[config.mk]
export PLATFORM = ihp-sg13g2
export DESIGN_NAME = amm_perf_meter_flat
export DESIGN_NICKNAME = d
export VERILOG_FILES = /design/src/rtl/amm_perf_meter_pkg.sv /design/src/rtl/amm_perf_meter_if.sv /design/src/rtl/amm_perf_meter_rd_trace_queue.sv /design/src/rtl/amm_perf_meter.sv /design/src/flat_wrapper.sv
export SDC_FILE = /design/constraint.sdc
export NUM_CORES = 1
export LEC_CHECK = 0
export BUFFER_PORTS_ARGS = -buffer_cell sg13g2_buf_2
export CORE_MARGIN = 20
export CORE_UTILIZATION = 35
export DETAILED_ROUTE_END_ITERATION = 6
export SLEW_MARGIN = 20
export SYNTH_ARGS = -nofsm -noshare
export SYNTH_HDL_FRONTEND = slang
export SYNTH_SLANG_ARGS = --single-unit
[constraint.sdc]
create_clock -name clk_i -period 3.3 [get_ports clk_i]
set_clock_uncertainty 0.15 [all_clocks]
set_input_delay 0.165 -clock clk_i [delete_from_list [all_inputs] [get_ports clk_i]]
set_output_delay 0.165 -clock clk_i [all_outputs]
set_load 0.02 [all_outputs]
[src/rtl/amm_perf_meter_pkg.sv]
// Shared types and helpers for the AMM performance meter.
package measure_pkg;

  typedef enum logic {
    BYTE = 1'b0,
    WORD = 1'b1
  } addr_type_t;

  localparam int unsigned SAT_MAX_W    = 64;
  localparam int unsigned POPCNT_MAX_W = 256;

  // Add two values and clamp the result to the all-ones value of a w-bit counter.
  function automatic logic [SAT_MAX_W-1:0] sat_add(input logic [SAT_MAX_W-1:0] a,
                                                   input logic [SAT_MAX_W-1:0] b,
                                                   input int unsigned          w);
    logic [SAT_MAX_W:0] s;
    logic [SAT_MAX_W:0] lim;
    s   = {1'b0, a} + {1'b0, b};
    lim = ((SAT_MAX_W+1)'(1) << w) - (SAT_MAX_W+1)'(1);
    return (s > lim) ? lim[SAT_MAX_W-1:0] : s[SAT_MAX_W-1:0];
  endfunction

  // Number of set bits.
  function automatic int unsigned popcount(input logic [POPCNT_MAX_W-1:0] v);
    int unsigned n;
    n = 0;
    for (int unsigned i = 0; i < POPCNT_MAX_W; i++) begin
      n = n + 32'(v[i]);
    end
    return n;
  endfunction

endpackage

[src/rtl/amm_perf_meter_if.sv]
// Avalon-MM request/response signals observed by the performance meter.
interface amm_perf_meter_if #(
  parameter int unsigned AMM_DATA_W  = 128,
  parameter int unsigned AMM_BURST_W = 11
);
  localparam int unsigned BYTE_PER_WORD = AMM_DATA_W / 8;

  logic                     read;
  logic                     write;
  logic                     waitrequest;
  logic                     readdatavalid;
  logic [AMM_BURST_W-1:0]   burstcount;
  logic [BYTE_PER_WORD-1:0] byteenable;

  modport master (
    output read, write, burstcount, byteenable,
    input  waitrequest, readdatavalid
  );

  modport slave (
    input  read, write, burstcount, byteenable,
    output waitrequest, readdatavalid
  );

  // Passive tap: every signal is an input.
  modport monitor (
    input read, write, waitrequest, readdatavalid, burstcount, byteenable
  );

endinterface

[src/rtl/amm_perf_meter_rd_trace_queue.sv]
// Circular buffer of outstanding read bursts: {accept timestamp, remaining beats, first-beat flag}.
module rd_trace_queue #(
  parameter int unsigned DEPTH = 8,
  parameter int unsigned TS_W  = 16,
  parameter int unsigned LEN_W = 11
) (
  input  logic             clk_i,
  input  logic             rst_n_i,
  input  logic             push_i,
  input  logic [TS_W-1:0]  push_ts_i,
  input  logic [LEN_W-1:0] push_len_i,
  input  logic             beat_i,
  input  logic             pop_i,
  output logic             full_o,
  output logic             empty_o,
  output logic [TS_W-1:0]  head_ts_o,
  output logic [LEN_W-1:0] head_rem_o,
  output logic             head_first_o
);

  localparam int unsigned      PTR_W    = $clog2(DEPTH);
  localparam logic [PTR_W:0]   FULL_CNT = (PTR_W+1)'(DEPTH);

  logic [TS_W-1:0]  ts_q  [DEPTH];
  logic [LEN_W-1:0] rem_q [DEPTH];
  logic [DEPTH-1:0] first_q;
  logic [PTR_W-1:0] wr_ptr_q, rd_ptr_q;
  logic [PTR_W:0]   count_q, count_d;
  logic             push_ok, pop_ok;

  assign full_o       = (count_q == FULL_CNT);
  assign empty_o      = (count_q == '0);
  assign pop_ok       = pop_i & ~empty_o;
  assign push_ok      = push_i & (~full_o | pop_ok);
  assign head_ts_o    = ts_q[rd_ptr_q];
  assign head_rem_o   = rem_q[rd_ptr_q];
  assign head_first_o = first_q[rd_ptr_q];

  // Occupancy: a simultaneous push and pop leaves the count unchanged.
  always_comb begin
    count_d = count_q;
    if (push_ok && !pop_ok) begin
      count_d = count_q + 1'b1;
    end else if (pop_ok && !push_ok) begin
      count_d = count_q - 1'b1;
    end
  end

  // Entry and pointer state; when full, a push lands in the slot being popped and overrides the head update.
  always_ff @(posedge clk_i or negedge rst_n_i) begin
    if (!rst_n_i) begin
      wr_ptr_q <= '0;
      rd_ptr_q <= '0;
      count_q  <= '0;
      first_q  <= '0;
      for (int unsigned i = 0; i < DEPTH; i++) begin
        ts_q[i]  <= '0;
        rem_q[i] <= '0;
      end
    end else begin
      count_q <= count_d;
      if (beat_i && !empty_o) begin
        rem_q[rd_ptr_q]   <= rem_q[rd_ptr_q] - 1'b1;
        first_q[rd_ptr_q] <= 1'b0;
      end
      if (pop_ok) begin
        rd_ptr_q <= rd_ptr_q + 1'b1;
      end
      if (push_ok) begin
        ts_q[wr_ptr_q]    <= push_ts_i;
        rem_q[wr_ptr_q]   <= push_len_i;
        first_q[wr_ptr_q] <= 1'b1;
        wr_ptr_q          <= wr_ptr_q + 1'b1;
      end
    end
  end

endmodule

[src/rtl/amm_perf_meter.sv]
// Passive Avalon-MM performance meter: first-word read latency min/max/sum, traffic and busy counters.
// Optional latency histogram is built when MEASURE_HISTOGRAM_EN is defined; otherwise hist_o is tied to zero.
module amm_perf_meter
  import measure_pkg::*;
#(
  parameter int unsigned AMM_DATA_W      = 128,
  parameter int unsigned AMM_BURST_W     = 11,
  parameter int unsigned MAX_OUTSTANDING = 8,
  parameter int unsigned DELAY_W         = 16,
  parameter int unsigned CNT_W           = 32,
  parameter addr_type_t  ADDR_TYPE       = BYTE,
  parameter int unsigned HIST_BINS       = 16,
  parameter int unsigned HIST_SHIFT      = 2
) (
  input  logic                            clk_i,
  input  logic                            rst_n_i,
  amm_perf_meter_if.monitor               amm,
  input  logic                            reset_module_i,
  output logic                            busy_o,
  output logic                            error_o,
  output logic [DELAY_W-1:0]              min_delay_o,
  output logic [DELAY_W-1:0]              max_delay_o,
  output logic [CNT_W-1:0]                sum_delay_o,
  output logic [CNT_W-1:0]                rd_trans_cnt_o,
  output logic [CNT_W-1:0]                rd_words_cnt_o,
  output logic [CNT_W-1:0]                rd_ticks_o,
  output logic [CNT_W-1:0]                wr_ticks_o,
  output logic [CNT_W-1:0]                wr_units_cnt_o,
  output logic [HIST_BINS-1:0][CNT_W-1:0] hist_o
);

  localparam int unsigned BYTE_PER_WORD = AMM_DATA_W / 8;
  localparam int unsigned PC_W          = $clog2(BYTE_PER_WORD + 1);

  logic [BYTE_PER_WORD-1:0] be;
  logic                     rd_acc, wr_acc, beat_hit;
  logic                     q_push, q_pop, q_full, q_empty, head_first;
  logic [DELAY_W-1:0]       head_ts, delay;
  logic [AMM_BURST_W-1:0]   head_rem, push_len;

  logic [DELAY_W-1:0] ts_q, ts_d;
  logic               lat_vld_q, lat_vld_d;
  logic [DELAY_W-1:0] lat_q, lat_d;
  logic               trans_inc_q, trans_inc_d;
  logic [PC_W-1:0]    wr_pc_q, wr_pc_d;

  logic [DELAY_W-1:0] min_q, min_d, max_q, max_d;
  logic [CNT_W-1:0]   sum_q, sum_d, trans_q, trans_d, rd_words_q, rd_words_d;
  logic [CNT_W-1:0]   rd_ticks_q, rd_ticks_d, wr_ticks_q, wr_ticks_d, wr_units_q, wr_units_d;
  logic               error_q, error_d;

  assign be       = amm.byteenable;
  assign rd_acc   = amm.read & ~amm.waitrequest;
  assign wr_acc   = amm.write & ~amm.waitrequest;
  assign beat_hit = amm.readdatavalid & ~q_empty;
  assign q_pop    = beat_hit & (head_rem <= AMM_BURST_W'(1));
  assign q_push   = rd_acc & (~q_full | q_pop);
  assign push_len = (amm.burstcount == '0) ? AMM_BURST_W'(1) : amm.burstcount;
  assign delay    = ts_q - head_ts;

  rd_trace_queue #(
    .DEPTH (MAX_OUTSTANDING),
    .TS_W  (DELAY_W),
    .LEN_W (AMM_BURST_W)
  ) u_queue (
    .clk_i        (clk_i),
    .rst_n_i      (rst_n_i),
    .push_i       (q_push),
    .push_ts_i    (ts_q),
    .push_len_i   (push_len),
    .beat_i       (beat_hit),
    .pop_i        (q_pop),
    .full_o       (q_full),
    .empty_o      (q_empty),
    .head_ts_o    (head_ts),
    .head_rem_o   (head_rem),
    .head_first_o (head_first)
  );

  // Free-running timestamp plus one-cycle staging of latency samples, completions and write units.
  always_comb begin
    ts_d        = ts_q + 1'b1;
    lat_vld_d   = beat_hit & head_first;
    lat_d       = delay;
    trans_inc_d = q_pop;
    wr_pc_d     = wr_acc ? PC_W'(popcount(POPCNT_MAX_W'(be))) : '0;
  end

  // Staging registers are not touched by reset_module_i: they carry in-flight measurements.
  always_ff @(posedge clk_i or negedge rst_n_i) begin
    if (!rst_n_i) begin
      ts_q        <= '0;
      lat_vld_q   <= 1'b0;
      lat_q       <= '0;
      trans_inc_q <= 1'b0;
      wr_pc_q     <= '0;
    end else begin
      ts_q        <= ts_d;
      lat_vld_q   <= lat_vld_d;
      lat_q       <= lat_d;
      trans_inc_q <= trans_inc_d;
      wr_pc_q     <= wr_pc_d;
    end
  end

  // Statistics next-state: saturating counters, latency extremes and sticky protocol error.
  always_comb begin
    min_d      = min_q;
    max_d      = max_q;
    sum_d      = sum_q;
    trans_d    = trans_q;
    rd_words_d = rd_words_q;
    rd_ticks_d = rd_ticks_q;
    wr_ticks_d = wr_ticks_q;
    wr_units_d = wr_units_q;
    error_d    = error_q;
    if (lat_vld_q) begin
      sum_d = CNT_W'(sat_add(SAT_MAX_W'(sum_q), SAT_MAX_W'(lat_q), CNT_W));
      if (lat_q < min_q) min_d = lat_q;
      if (lat_q > max_q) max_d = lat_q;
    end
    if (trans_inc_q) trans_d = CNT_W'(sat_add(SAT_MAX_W'(trans_q), SAT_MAX_W'(1), CNT_W));
    if (amm.readdatavalid) rd_words_d = CNT_W'(sat_add(SAT_MAX_W'(rd_words_q), SAT_MAX_W'(1), CNT_W));
    if (busy_o || amm.read) rd_ticks_d = CNT_W'(sat_add(SAT_MAX_W'(rd_ticks_q), SAT_MAX_W'(1), CNT_W));
    if (amm.write) wr_ticks_d = CNT_W'(sat_add(SAT_MAX_W'(wr_ticks_q), SAT_MAX_W'(1), CNT_W));
    if (ADDR_TYPE == BYTE) begin
      wr_units_d = CNT_W'(sat_add(SAT_MAX_W'(wr_units_q), SAT_MAX_W'(wr_pc_q), CNT_W));
    end else if (wr_acc) begin
      wr_units_d = CNT_W'(sat_add(SAT_MAX_W'(wr_units_q), SAT_MAX_W'(1), CNT_W));
    end
    if ((rd_acc && q_full && !q_pop) || (amm.readdatavalid && q_empty) ||
        (rd_acc && amm.burstcount == '0)) begin
      error_d = 1'b1;
    end
    if (reset_module_i) begin
      min_d      = '1;
      max_d      = '0;
      sum_d      = '0;
      trans_d    = '0;
      rd_words_d = '0;
      rd_ticks_d = '0;
      wr_ticks_d = '0;
      wr_units_d = '0;
      error_d    = 1'b0;
    end
  end

  // Statistics registers.
  always_ff @(posedge clk_i or negedge rst_n_i) begin
    if (!rst_n_i) begin
      min_q      <= '1;
      max_q      <= '0;
      sum_q      <= '0;
      trans_q    <= '0;
      rd_words_q <= '0;
      rd_ticks_q <= '0;
      wr_ticks_q <= '0;
      wr_units_q <= '0;
      error_q    <= 1'b0;
    end else begin
      min_q      <= min_d;
      max_q      <= max_d;
      sum_q      <= sum_d;
      trans_q    <= trans_d;
      rd_words_q <= rd_words_d;
      rd_ticks_q <= rd_ticks_d;
      wr_ticks_q <= wr_ticks_d;
      wr_units_q <= wr_units_d;
      error_q    <= error_d;
    end
  end

  assign busy_o         = ~q_empty;
  assign error_o        = error_q;
  assign min_delay_o    = min_q;
  assign max_delay_o    = max_q;
  assign sum_delay_o    = sum_q;
  assign rd_trans_cnt_o = trans_q;
  assign rd_words_cnt_o = rd_words_q;
  assign rd_ticks_o     = rd_ticks_q;
  assign wr_ticks_o     = wr_ticks_q;
  assign wr_units_cnt_o = wr_units_q;

`ifdef MEASURE_HISTOGRAM_EN
  localparam int unsigned BIN_W = (HIST_BINS > 1) ? $clog2(HIST_BINS) : 1;

  logic [HIST_BINS-1:0][CNT_W-1:0] hist_q, hist_d;
  logic [DELAY_W-1:0]              bin_raw;
  logic [BIN_W-1:0]                bin_idx;

  // Histogram next-state: one saturating increment per latency sample, last bin catches the tail.
  always_comb begin
    bin_raw = lat_q >> HIST_SHIFT;
    bin_idx = (bin_raw >= DELAY_W'(HIST_BINS - 1)) ? BIN_W'(HIST_BINS - 1) : BIN_W'(bin_raw);
    hist_d  = hist_q;
    if (lat_vld_q) begin
      hist_d[bin_idx] = CNT_W'(sat_add(SAT_MAX_W'(hist_q[bin_idx]), SAT_MAX_W'(1), CNT_W));
    end
    if (reset_module_i) hist_d = '0;
  end

  // Histogram bins.
  always_ff @(posedge clk_i or negedge rst_n_i) begin
    if (!rst_n_i) begin
      hist_q <= '0;
    end else begin
      hist_q <= hist_d;
    end
  end

  assign hist_o = hist_q;
`else
  assign hist_o = '0;
`endif

endmodule

[src/flat_wrapper.sv]
// flat-port wrapper written by rule: the top's interface ports become plain ports
module amm_perf_meter_flat import measure_pkg::*;
#(
  parameter int unsigned AMM_DATA_W      = 128,
  parameter int unsigned AMM_BURST_W     = 11,
  parameter int unsigned MAX_OUTSTANDING = 8,
  parameter int unsigned DELAY_W         = 16,
  parameter int unsigned CNT_W           = 32,
  parameter addr_type_t  ADDR_TYPE       = BYTE,
  parameter int unsigned HIST_BINS       = 16,
  parameter int unsigned HIST_SHIFT      = 2
)
  (clk_i, rst_n_i, reset_module_i, busy_o, error_o, min_delay_o, max_delay_o, sum_delay_o, rd_trans_cnt_o, rd_words_cnt_o, rd_ticks_o, wr_ticks_o, wr_units_cnt_o, hist_o, amm_read, amm_write, amm_waitrequest, amm_readdatavalid, amm_burstcount, amm_byteenable);
  amm_perf_meter_if #(.AMM_DATA_W(AMM_DATA_W), .AMM_BURST_W(AMM_BURST_W)) amm_i ();
  input  logic clk_i;
  input  logic rst_n_i;
  input  logic reset_module_i;
  output logic busy_o;
  output logic error_o;
  output logic [DELAY_W-1:0] min_delay_o;
  output logic [DELAY_W-1:0] max_delay_o;
  output logic [CNT_W-1:0] sum_delay_o;
  output logic [CNT_W-1:0] rd_trans_cnt_o;
  output logic [CNT_W-1:0] rd_words_cnt_o;
  output logic [CNT_W-1:0] rd_ticks_o;
  output logic [CNT_W-1:0] wr_ticks_o;
  output logic [CNT_W-1:0] wr_units_cnt_o;
  output logic [HIST_BINS-1:0][CNT_W-1:0] hist_o;
  input wire logic [$bits(amm_i.read)-1:0] amm_read;
  input wire logic [$bits(amm_i.write)-1:0] amm_write;
  input wire logic [$bits(amm_i.waitrequest)-1:0] amm_waitrequest;
  input wire logic [$bits(amm_i.readdatavalid)-1:0] amm_readdatavalid;
  input wire logic [$bits(amm_i.burstcount)-1:0] amm_burstcount;
  input wire logic [$bits(amm_i.byteenable)-1:0] amm_byteenable;
  assign amm_i.read = amm_read;
  assign amm_i.write = amm_write;
  assign amm_i.waitrequest = amm_waitrequest;
  assign amm_i.readdatavalid = amm_readdatavalid;
  assign amm_i.burstcount = amm_burstcount;
  assign amm_i.byteenable = amm_byteenable;
  amm_perf_meter #(.AMM_DATA_W(AMM_DATA_W), .AMM_BURST_W(AMM_BURST_W), .MAX_OUTSTANDING(MAX_OUTSTANDING), .DELAY_W(DELAY_W), .CNT_W(CNT_W), .ADDR_TYPE(ADDR_TYPE), .HIST_BINS(HIST_BINS), .HIST_SHIFT(HIST_SHIFT)) u_core (.clk_i(clk_i), .rst_n_i(rst_n_i), .amm(amm_i), .reset_module_i(reset_module_i), .busy_o(busy_o), .error_o(error_o), .min_delay_o(min_delay_o), .max_delay_o(max_delay_o), .sum_delay_o(sum_delay_o), .rd_trans_cnt_o(rd_trans_cnt_o), .rd_words_cnt_o(rd_words_cnt_o), .rd_ticks_o(rd_ticks_o), .wr_ticks_o(wr_ticks_o), .wr_units_cnt_o(wr_units_cnt_o), .hist_o(hist_o));
endmodule
==> metrics.txt, run 1 <==
status=complete, but fails checks; failing checks=max-fanout violations; slowest stage delay, CP=0.36 ns; # fillers=9465; P per Cell Area=336.5 nW/um^2; Max Root-Sink Buffers=3; TritonCTS Sinks=498; first-pass GRT wire length=181000 um; Cell variety after synth=39; CP dominant cell by count=o21ai_1; Syn Inst Count=3616; Worst Hold Class=in2reg; initial antenna violation count=0; post-DP HPWL=98510 um; crit start category=flop; busiest grt layer=Metal2; CTS tree=done; Via Count=23160; register area share after synthesis=0.4493; CP Class=reg2reg; Slew headroom=0.8189; Antenna diodes=0; num ports=slightly below 800; Metal2 Wirelength=65140 um; post-layout min period=~3 ns; post-route ant nets=0; Top FF cell, synth=dfrbpq_1; gpl congestion=0.5614; area grow syn2layout=10.12%; GR Layer Usage Metal2=0.1994; cts hold-fix bufs=10; synthesized cell area=~54000 um^2; CP Capture Type=flop; Slew Viols, Final=0; Rows=103; cell with the most instances after synthesis=buf_1; pins over their fanout limit=1; vias in the first global route=23200; htree depth=4; Num CTS Buffers=80; largest net degree at the start of global routing=17; Port Buffer Count=259; wire length per cell=31.42 um; worst-margin pin slew=0.4540 ns; synth top area cells=dfrbpq_1, buf_1, o21ai_1; FF+latch count, synth=498; DR DRC count=0; Critical Path Fanout Max=8; ratio of cells with drive above 1 in the final layout=0.09897; Metal3 WL=around 54000 um; Multi-input gate area=22290 um^2; RSZ-0062 raised after global routing=false; fin crit share=0.9267; syn avg cell area=15.02 um^2; IR Drop Worst-Case VDD=7104 uV; Leak=6146 nW; post-synth top area share=0.4493; area leader, netlist=dfrbpq_1; full die area=188200 um^2; Yosys Warn Count=1; Total Power=~20 mW; post-cts sizing count=0; Critical Path RT=3.35 ns; gr usage total=0.08160; Setup violations, final=0; Worst Path Arrival=3.11 ns; Slowest-stage cell, CP=buf_1; TNS Setup=0 ns; sequential cell area=approximately 24000 um^2; fmax=327.0 MHz; chip height=433.9 um; GR Layer Usage Metal3=0.1324; drt pass-1 iters=5; # Taps=0; routed wire length=122600 um; DR WL Metal4=2937 um; Clk Latency, worst-skew pair=roughly 0.34 ns; Starting Density=0.3543; Root Buffer=buf_16; setup bufs post-CTS=0; routing usage on Metal4=0.0009058; Iter 0 DRT Violations=~1100; die width=433.9 um; commonest cells in the synthesized netlist=buf_1, dfrbpq_1, o21ai_1, a21oi_1, nor2_1; Cell Chain, Critical Path=buf_1 -> buf_1 -> mux4_1 -> mux2_1 -> or2_1 -> and4_1 -> o21ai_1 -> o21ai_1 -> a21oi_1 -> o21ai_1 -> a221oi_1 -> o21ai_1 -> a21oi_1 -> o21ai_1 -> xnor2_1; Core Footprint=153200 um^2; clk slew on worst S/H paths=approximately 0.020 ns; vias per inst=between 5 and 6; gr ovfl total=0; final-report hold violation count=0; max-cap viol count=0; nets=3934
final cells by class:
type,instances,area share
flip-flops and latches,498,0.4080
multi-input cells,2095,0.3729
repair buffers,602,0.08463
clock buffers,82,0.06221
tie cells,512,0.06215
inverters,111,0.01014
flip-flops by register name, summed over array words and instances (netlist names), 3 cells and up:
signal,count
u_core.rd_trans_cnt_o,32
u_core.u_queue.count_q,4
u_core.max_delay_o,16
u_core.min_delay_o,16
u_core.u_queue.rem_q,88
u_core.u_queue.first_q,8
u_core.sum_delay_o,32
u_core.u_queue.rd_ptr_q,3
u_core.rd_ticks_o,32
u_core.lat_q,16
u_core.u_queue.wr_ptr_q,3
u_core.wr_units_cnt_o,32
u_core.u_queue.ts_q,128
u_core.ts_q,16
u_core.rd_words_cnt_o,32
u_core.wr_pc_q,5
u_core.wr_ticks_o,32
per-layer routing:
layer / share of wire / up-vias
Metal5: 0.000016 / -
Metal2: 0.53 / 10640
Metal3: 0.44 / 431
Metal1: - / 12080
Metal4: 0.024 / 2
placed cells by master (no fill, tap or decap), types with 15 or more instances in the layout:
| cell type | netlist | routed |
|---|---|---|
| a21o_1 | 31 | 31 |
| a21oi_1 | 290 | 290 |
| a221oi_1 | 52 | 52 |
| a22oi_1 | 40 | 40 |
| and2_1 | 83 | 83 |
| and3_1 | 37 | 37 |
| and4_1 | 38 | 38 |
| buf_1 | 835 | 292 |
| buf_16 | 2 | 82 |
| buf_2 | 51 | 294 |
| dfrbpq_1 | 498 | 498 |
| inv_1 | 110 | 110 |
| mux2_1 | 160 | 160 |
| mux4_1 | 33 | 33 |
| nand2_1 | 232 | 232 |
| nand2b_1 | 37 | 37 |
| nand3_1 | 94 | 94 |
| nand4_1 | 31 | 31 |
| nor2_1 | 272 | 272 |
| nor2b_1 | 35 | 35 |
| nor3_1 | 65 | 65 |
| nor4_1 | 15 | 15 |
| o21ai_1 | 344 | 344 |
| or2_1 | 37 | 37 |
| tielo | 1 | 512 |
| xnor2_1 | 107 | 107 |
| xor2_1 | 43 | 43 |
final timing paths:
path | startpoint | end | slack [ns] | depth (start not counted)
setup / recovery | u_core.u_queue.rd_ptr_q[0]$_DFFE_PN0P_ | u_core.lat_q[14]$_DFF_PN0_ | 0.24 | 15
hold / removal | amm_burstcount[7] | u_core.u_queue.rem_q[51]$_DFF_PN0_ | 0.05 | 4
setup reg to reg | u_core.u_queue.rd_ptr_q[0]$_DFFE_PN0P_ | u_core.lat_q[14]$_DFF_PN0_ | 0.24 | 15
hold reg to reg | u_core.u_queue.ts_q[25]$_DFFE_PN0P_ | u_core.u_queue.ts_q[25]$_DFFE_PN0P_ | 0.13 | 2
max in group asynchronous | rst_n_i | u_core.u_queue.ts_q[21]$_DFFE_PN0P_ | 2.01 | 5
min in group asynchronous | rst_n_i | u_core.u_queue.rem_q[75]$_DFF_PN0_ | 0.14 | 2
stage by stage:
step / cells / hold slack [ns] / setup slack, ns / utilization / area, um^2
after floorplan: 4127 / 0.1120 / 0.4222 / - / 58000
after global placement: 3805 / 0.1203 / 0.3097 / 0.3645 / 55860
after detailed placement: 3805 / 0.1251 / 0.2403 / 0.3645 / 55860
after CTS: 3897 / 0.01220 / 0.2679 / 0.3899 / 59740
after global routing: 3900 / 0.008643 / 0.04720 / 0.3902 / 59790
final: 3900 / 0.05348 / 0.2419 / 0.3902 / 59790
cells by family after synthesis:
group | Yosys count | share of synthesized area
xor+xnor | 150 | 0.04010
flops | 498 | 0.4493
buf+inv | 1022 | 0.1400
other cells | 1 | 0.0001337
mux | 193 | 0.07663
simple gates | 994 | 0.1585
compound gates | 758 | 0.1353
critical path, delay by kind of cell (launching register included):
family | cells | cell delay [ns]
flops | 1 | 0.24
xor+xnor | 1 | 0.10
buf+inv | 2 | 0.60
mux | 2 | 0.53
compound gates | 8 | 1.09
simple gates | 2 | 0.24
power by group:
group / switching (mW) / internal [mW]
clock network: 1.87 / 3.61
registers: 0.520 / 9.72
logic: 2.52 / 1.88
total: 4.91 / 15.2
No activity file was read; power rests on OpenSTA's default activity.
==> run 2: changes to the inputs <==
--- a/config.mk
+++ b/config.mk
@@ -9,6 +9,8 @@
 export CORE_MARGIN = 20
 export CORE_UTILIZATION = 35
 export DETAILED_ROUTE_END_ITERATION = 6
+export GPL_ROUTABILITY_DRIVEN = 0
+export RECOVER_POWER = 100
 export SLEW_MARGIN = 20
 export SYNTH_ARGS = -nofsm -noshare
 export SYNTH_HDL_FRONTEND = slang
==> run 2 against run 1 <==
Effect of this change: the run still ends with max-fanout violations unresolved; maximum frequency shrank 0.36%; count of clock-buffer cells in the layout is the same; sequential share of layout area up 0.33 points; non-clock buffer count did not move; final area shrank 0.80%; critical path type unchanged; critical endpoint is now u_core.u_queue.ts_q[123]$_DFFE_PN0P_; highest routed layer unchanged.
==> metrics.txt, run 2 (synthesized netlist as in run 1, its figures left out) <==
TritonCTS Sinks=around 500; first-pass GRT wire length=181000 um; cts hold-fix bufs=10; max FFs per register=128; max-cap viol count=0; commonest non-fill, non-tap cell in the layout=buf_1; failing checks=max-fanout violations; Total Power=20.08 mW; Leak=approximately 6100 nW; Most flops, register=u_core.u_queue.ts_q; post-route ant nets=0; Core Footprint=~150000 um^2; wire length per cell=31.29 um; Worst Hold Class=in2reg; drt pass-1 iters=5; Num CTS Buffers=80; ratio of cells with drive above 1 in the final layout=0.03410; Rows=103; final-report hold violation count=0; commonest non-fill, non-tap cells in the layout=buf_1, tielo, dfrbpq_1; Critical Path Fanout Max=8; vias per inst=roughly 5.9; IR Drop Worst-Case VDD=5956 uV; Critical Path RT=3.34 ns; pins over their fanout limit=1; r2r setup slk=0.23 ns; post-cts sizing count=0; placed cell area=55860 um^2; area grow syn2layout=9.236%; num ports=772; htree depth=4; TNS Setup=0 ns; DR WL Metal4=just over 3000 um; CP Class=reg2reg; chip height=around 430 um; Antenna diodes=0; largest net degree at the start of global routing=17; vias in the first global route=23200; Metal3 WL=between 50000 and 60000 um; worst-margin pin slew=0.4439 ns; fin crit share=0.9300; routed wire length=122000 um; Starting Density=0.3543; Layout Utilization=0.3870; RSZ-0062 raised after global routing=false; crit start category=flop; Setup violations, final=0; clk slew on worst S/H paths=~0.02 ns; Slew headroom=0.8230; full die area=between 150000 and 200000 um^2; Iter 0 DRT Violations=1086; die width=433.9 um; setup bufs post-CTS=0; Clk Latency, worst-skew pair=0.34 ns; CTS tree=done; Regs by FF count=u_core.u_queue.ts_q x128, u_core.u_queue.rem_q x88; Port Buffer Count=259; DR DRC count=0; status=complete, but fails checks; Via Count=23160; Slew Viols, Final=0; Worst Path Arrival=slightly above 3 ns; CP Capture Type=flop; gr ovfl total=0; initial antenna violation count=0; fmax=around 330 MHz; post-DP HPWL=98510 um; finished layout cell area=~59000 um^2; nets=about 3900; post-layout min period=3.069 ns; Root Buffer=buf_16; Max Root-Sink Buffers=3; Metal2 Wirelength=about 65000 um; # Taps=0; gr usage total=0.08160; P per Cell Area=338.5 nW/um^2
==> run 2: worst paths after layout <==
kind | from | end | cells past startpoint
setup reg to reg | u_core.u_queue.rd_ptr_q[0]$_DFFE_PN0P_ | u_core.u_queue.ts_q[123]$_DFFE_PN0P_ | 13
hold / removal | amm_burstcount[7] | u_core.u_queue.rem_q[51]$_DFF_PN0_ | 4
setup / recovery | u_core.u_queue.rd_ptr_q[0]$_DFFE_PN0P_ | u_core.u_queue.ts_q[123]$_DFFE_PN0P_ | 13
max in group asynchronous | rst_n_i | u_core.u_queue.ts_q[21]$_DFFE_PN0P_ | 5
hold reg to reg | u_core.u_queue.ts_q[42]$_DFFE_PN0P_ | u_core.u_queue.ts_q[42]$_DFFE_PN0P_ | 2
min in group asynchronous | rst_n_i | u_core.u_queue.rem_q[75]$_DFF_PN0_ | 2
==> run 2: cell type report <==
type / instances / area, um^2
repair buffers: 602 / 4592
clock buffers: 82 / 3720
flip-flops and latches: 498 / 24400
inverters: 111 / 604.2
fillers: 9593 / 93930
tie cells: 512 / 3716
multi-input cells: 2095 / 22280
==> run 2: report_power, final <==
| group | switching (mW) | internal [mW] |
|---|---|---|
| logic | 2.52 | 1.84 |
| clock network | 1.87 | 3.61 |
| registers | 0.519 | 9.72 |
| total | 4.90 | 15.2 |
==> run 2: per-stage QoR <==
stage                     hold slack (ns)  cells  setup WS, ns
after floorplan                    0.1120   4127        0.4222
after global placement             0.1203   3805        0.3097
after detailed placement           0.1251   3805        0.2403
after CTS                         0.01220   3897        0.2679
after global routing             0.008730   3900       0.02498
final                             0.05009   3900        0.2309
==> run 2: layer usage <==
metal / vias up / share of wire / global-route usage
Metal5: - / 0.00079 / 0
Metal4: 7 / 0.025 / 0.0009058
Metal3: 431 / 0.44 / 0.1324
Metal2: 10640 / 0.53 / 0.1994
Metal1: 12090 / - / -
==> run 2: critical path, cell delays in order (launching register included) <==
cell and delay, ns:
dfrbpq_1 0.24, buf_2 0.17, buf_2 0.24, mux4_1 0.29
mux2_1 0.14, or2_1 0.12, or3_1 0.20, or3_1 0.20
nand3_1 0.10, nand2_1 0.15, nor4_1 0.26, buf_1 0.21
buf_1 0.26, mux2_1 0.22
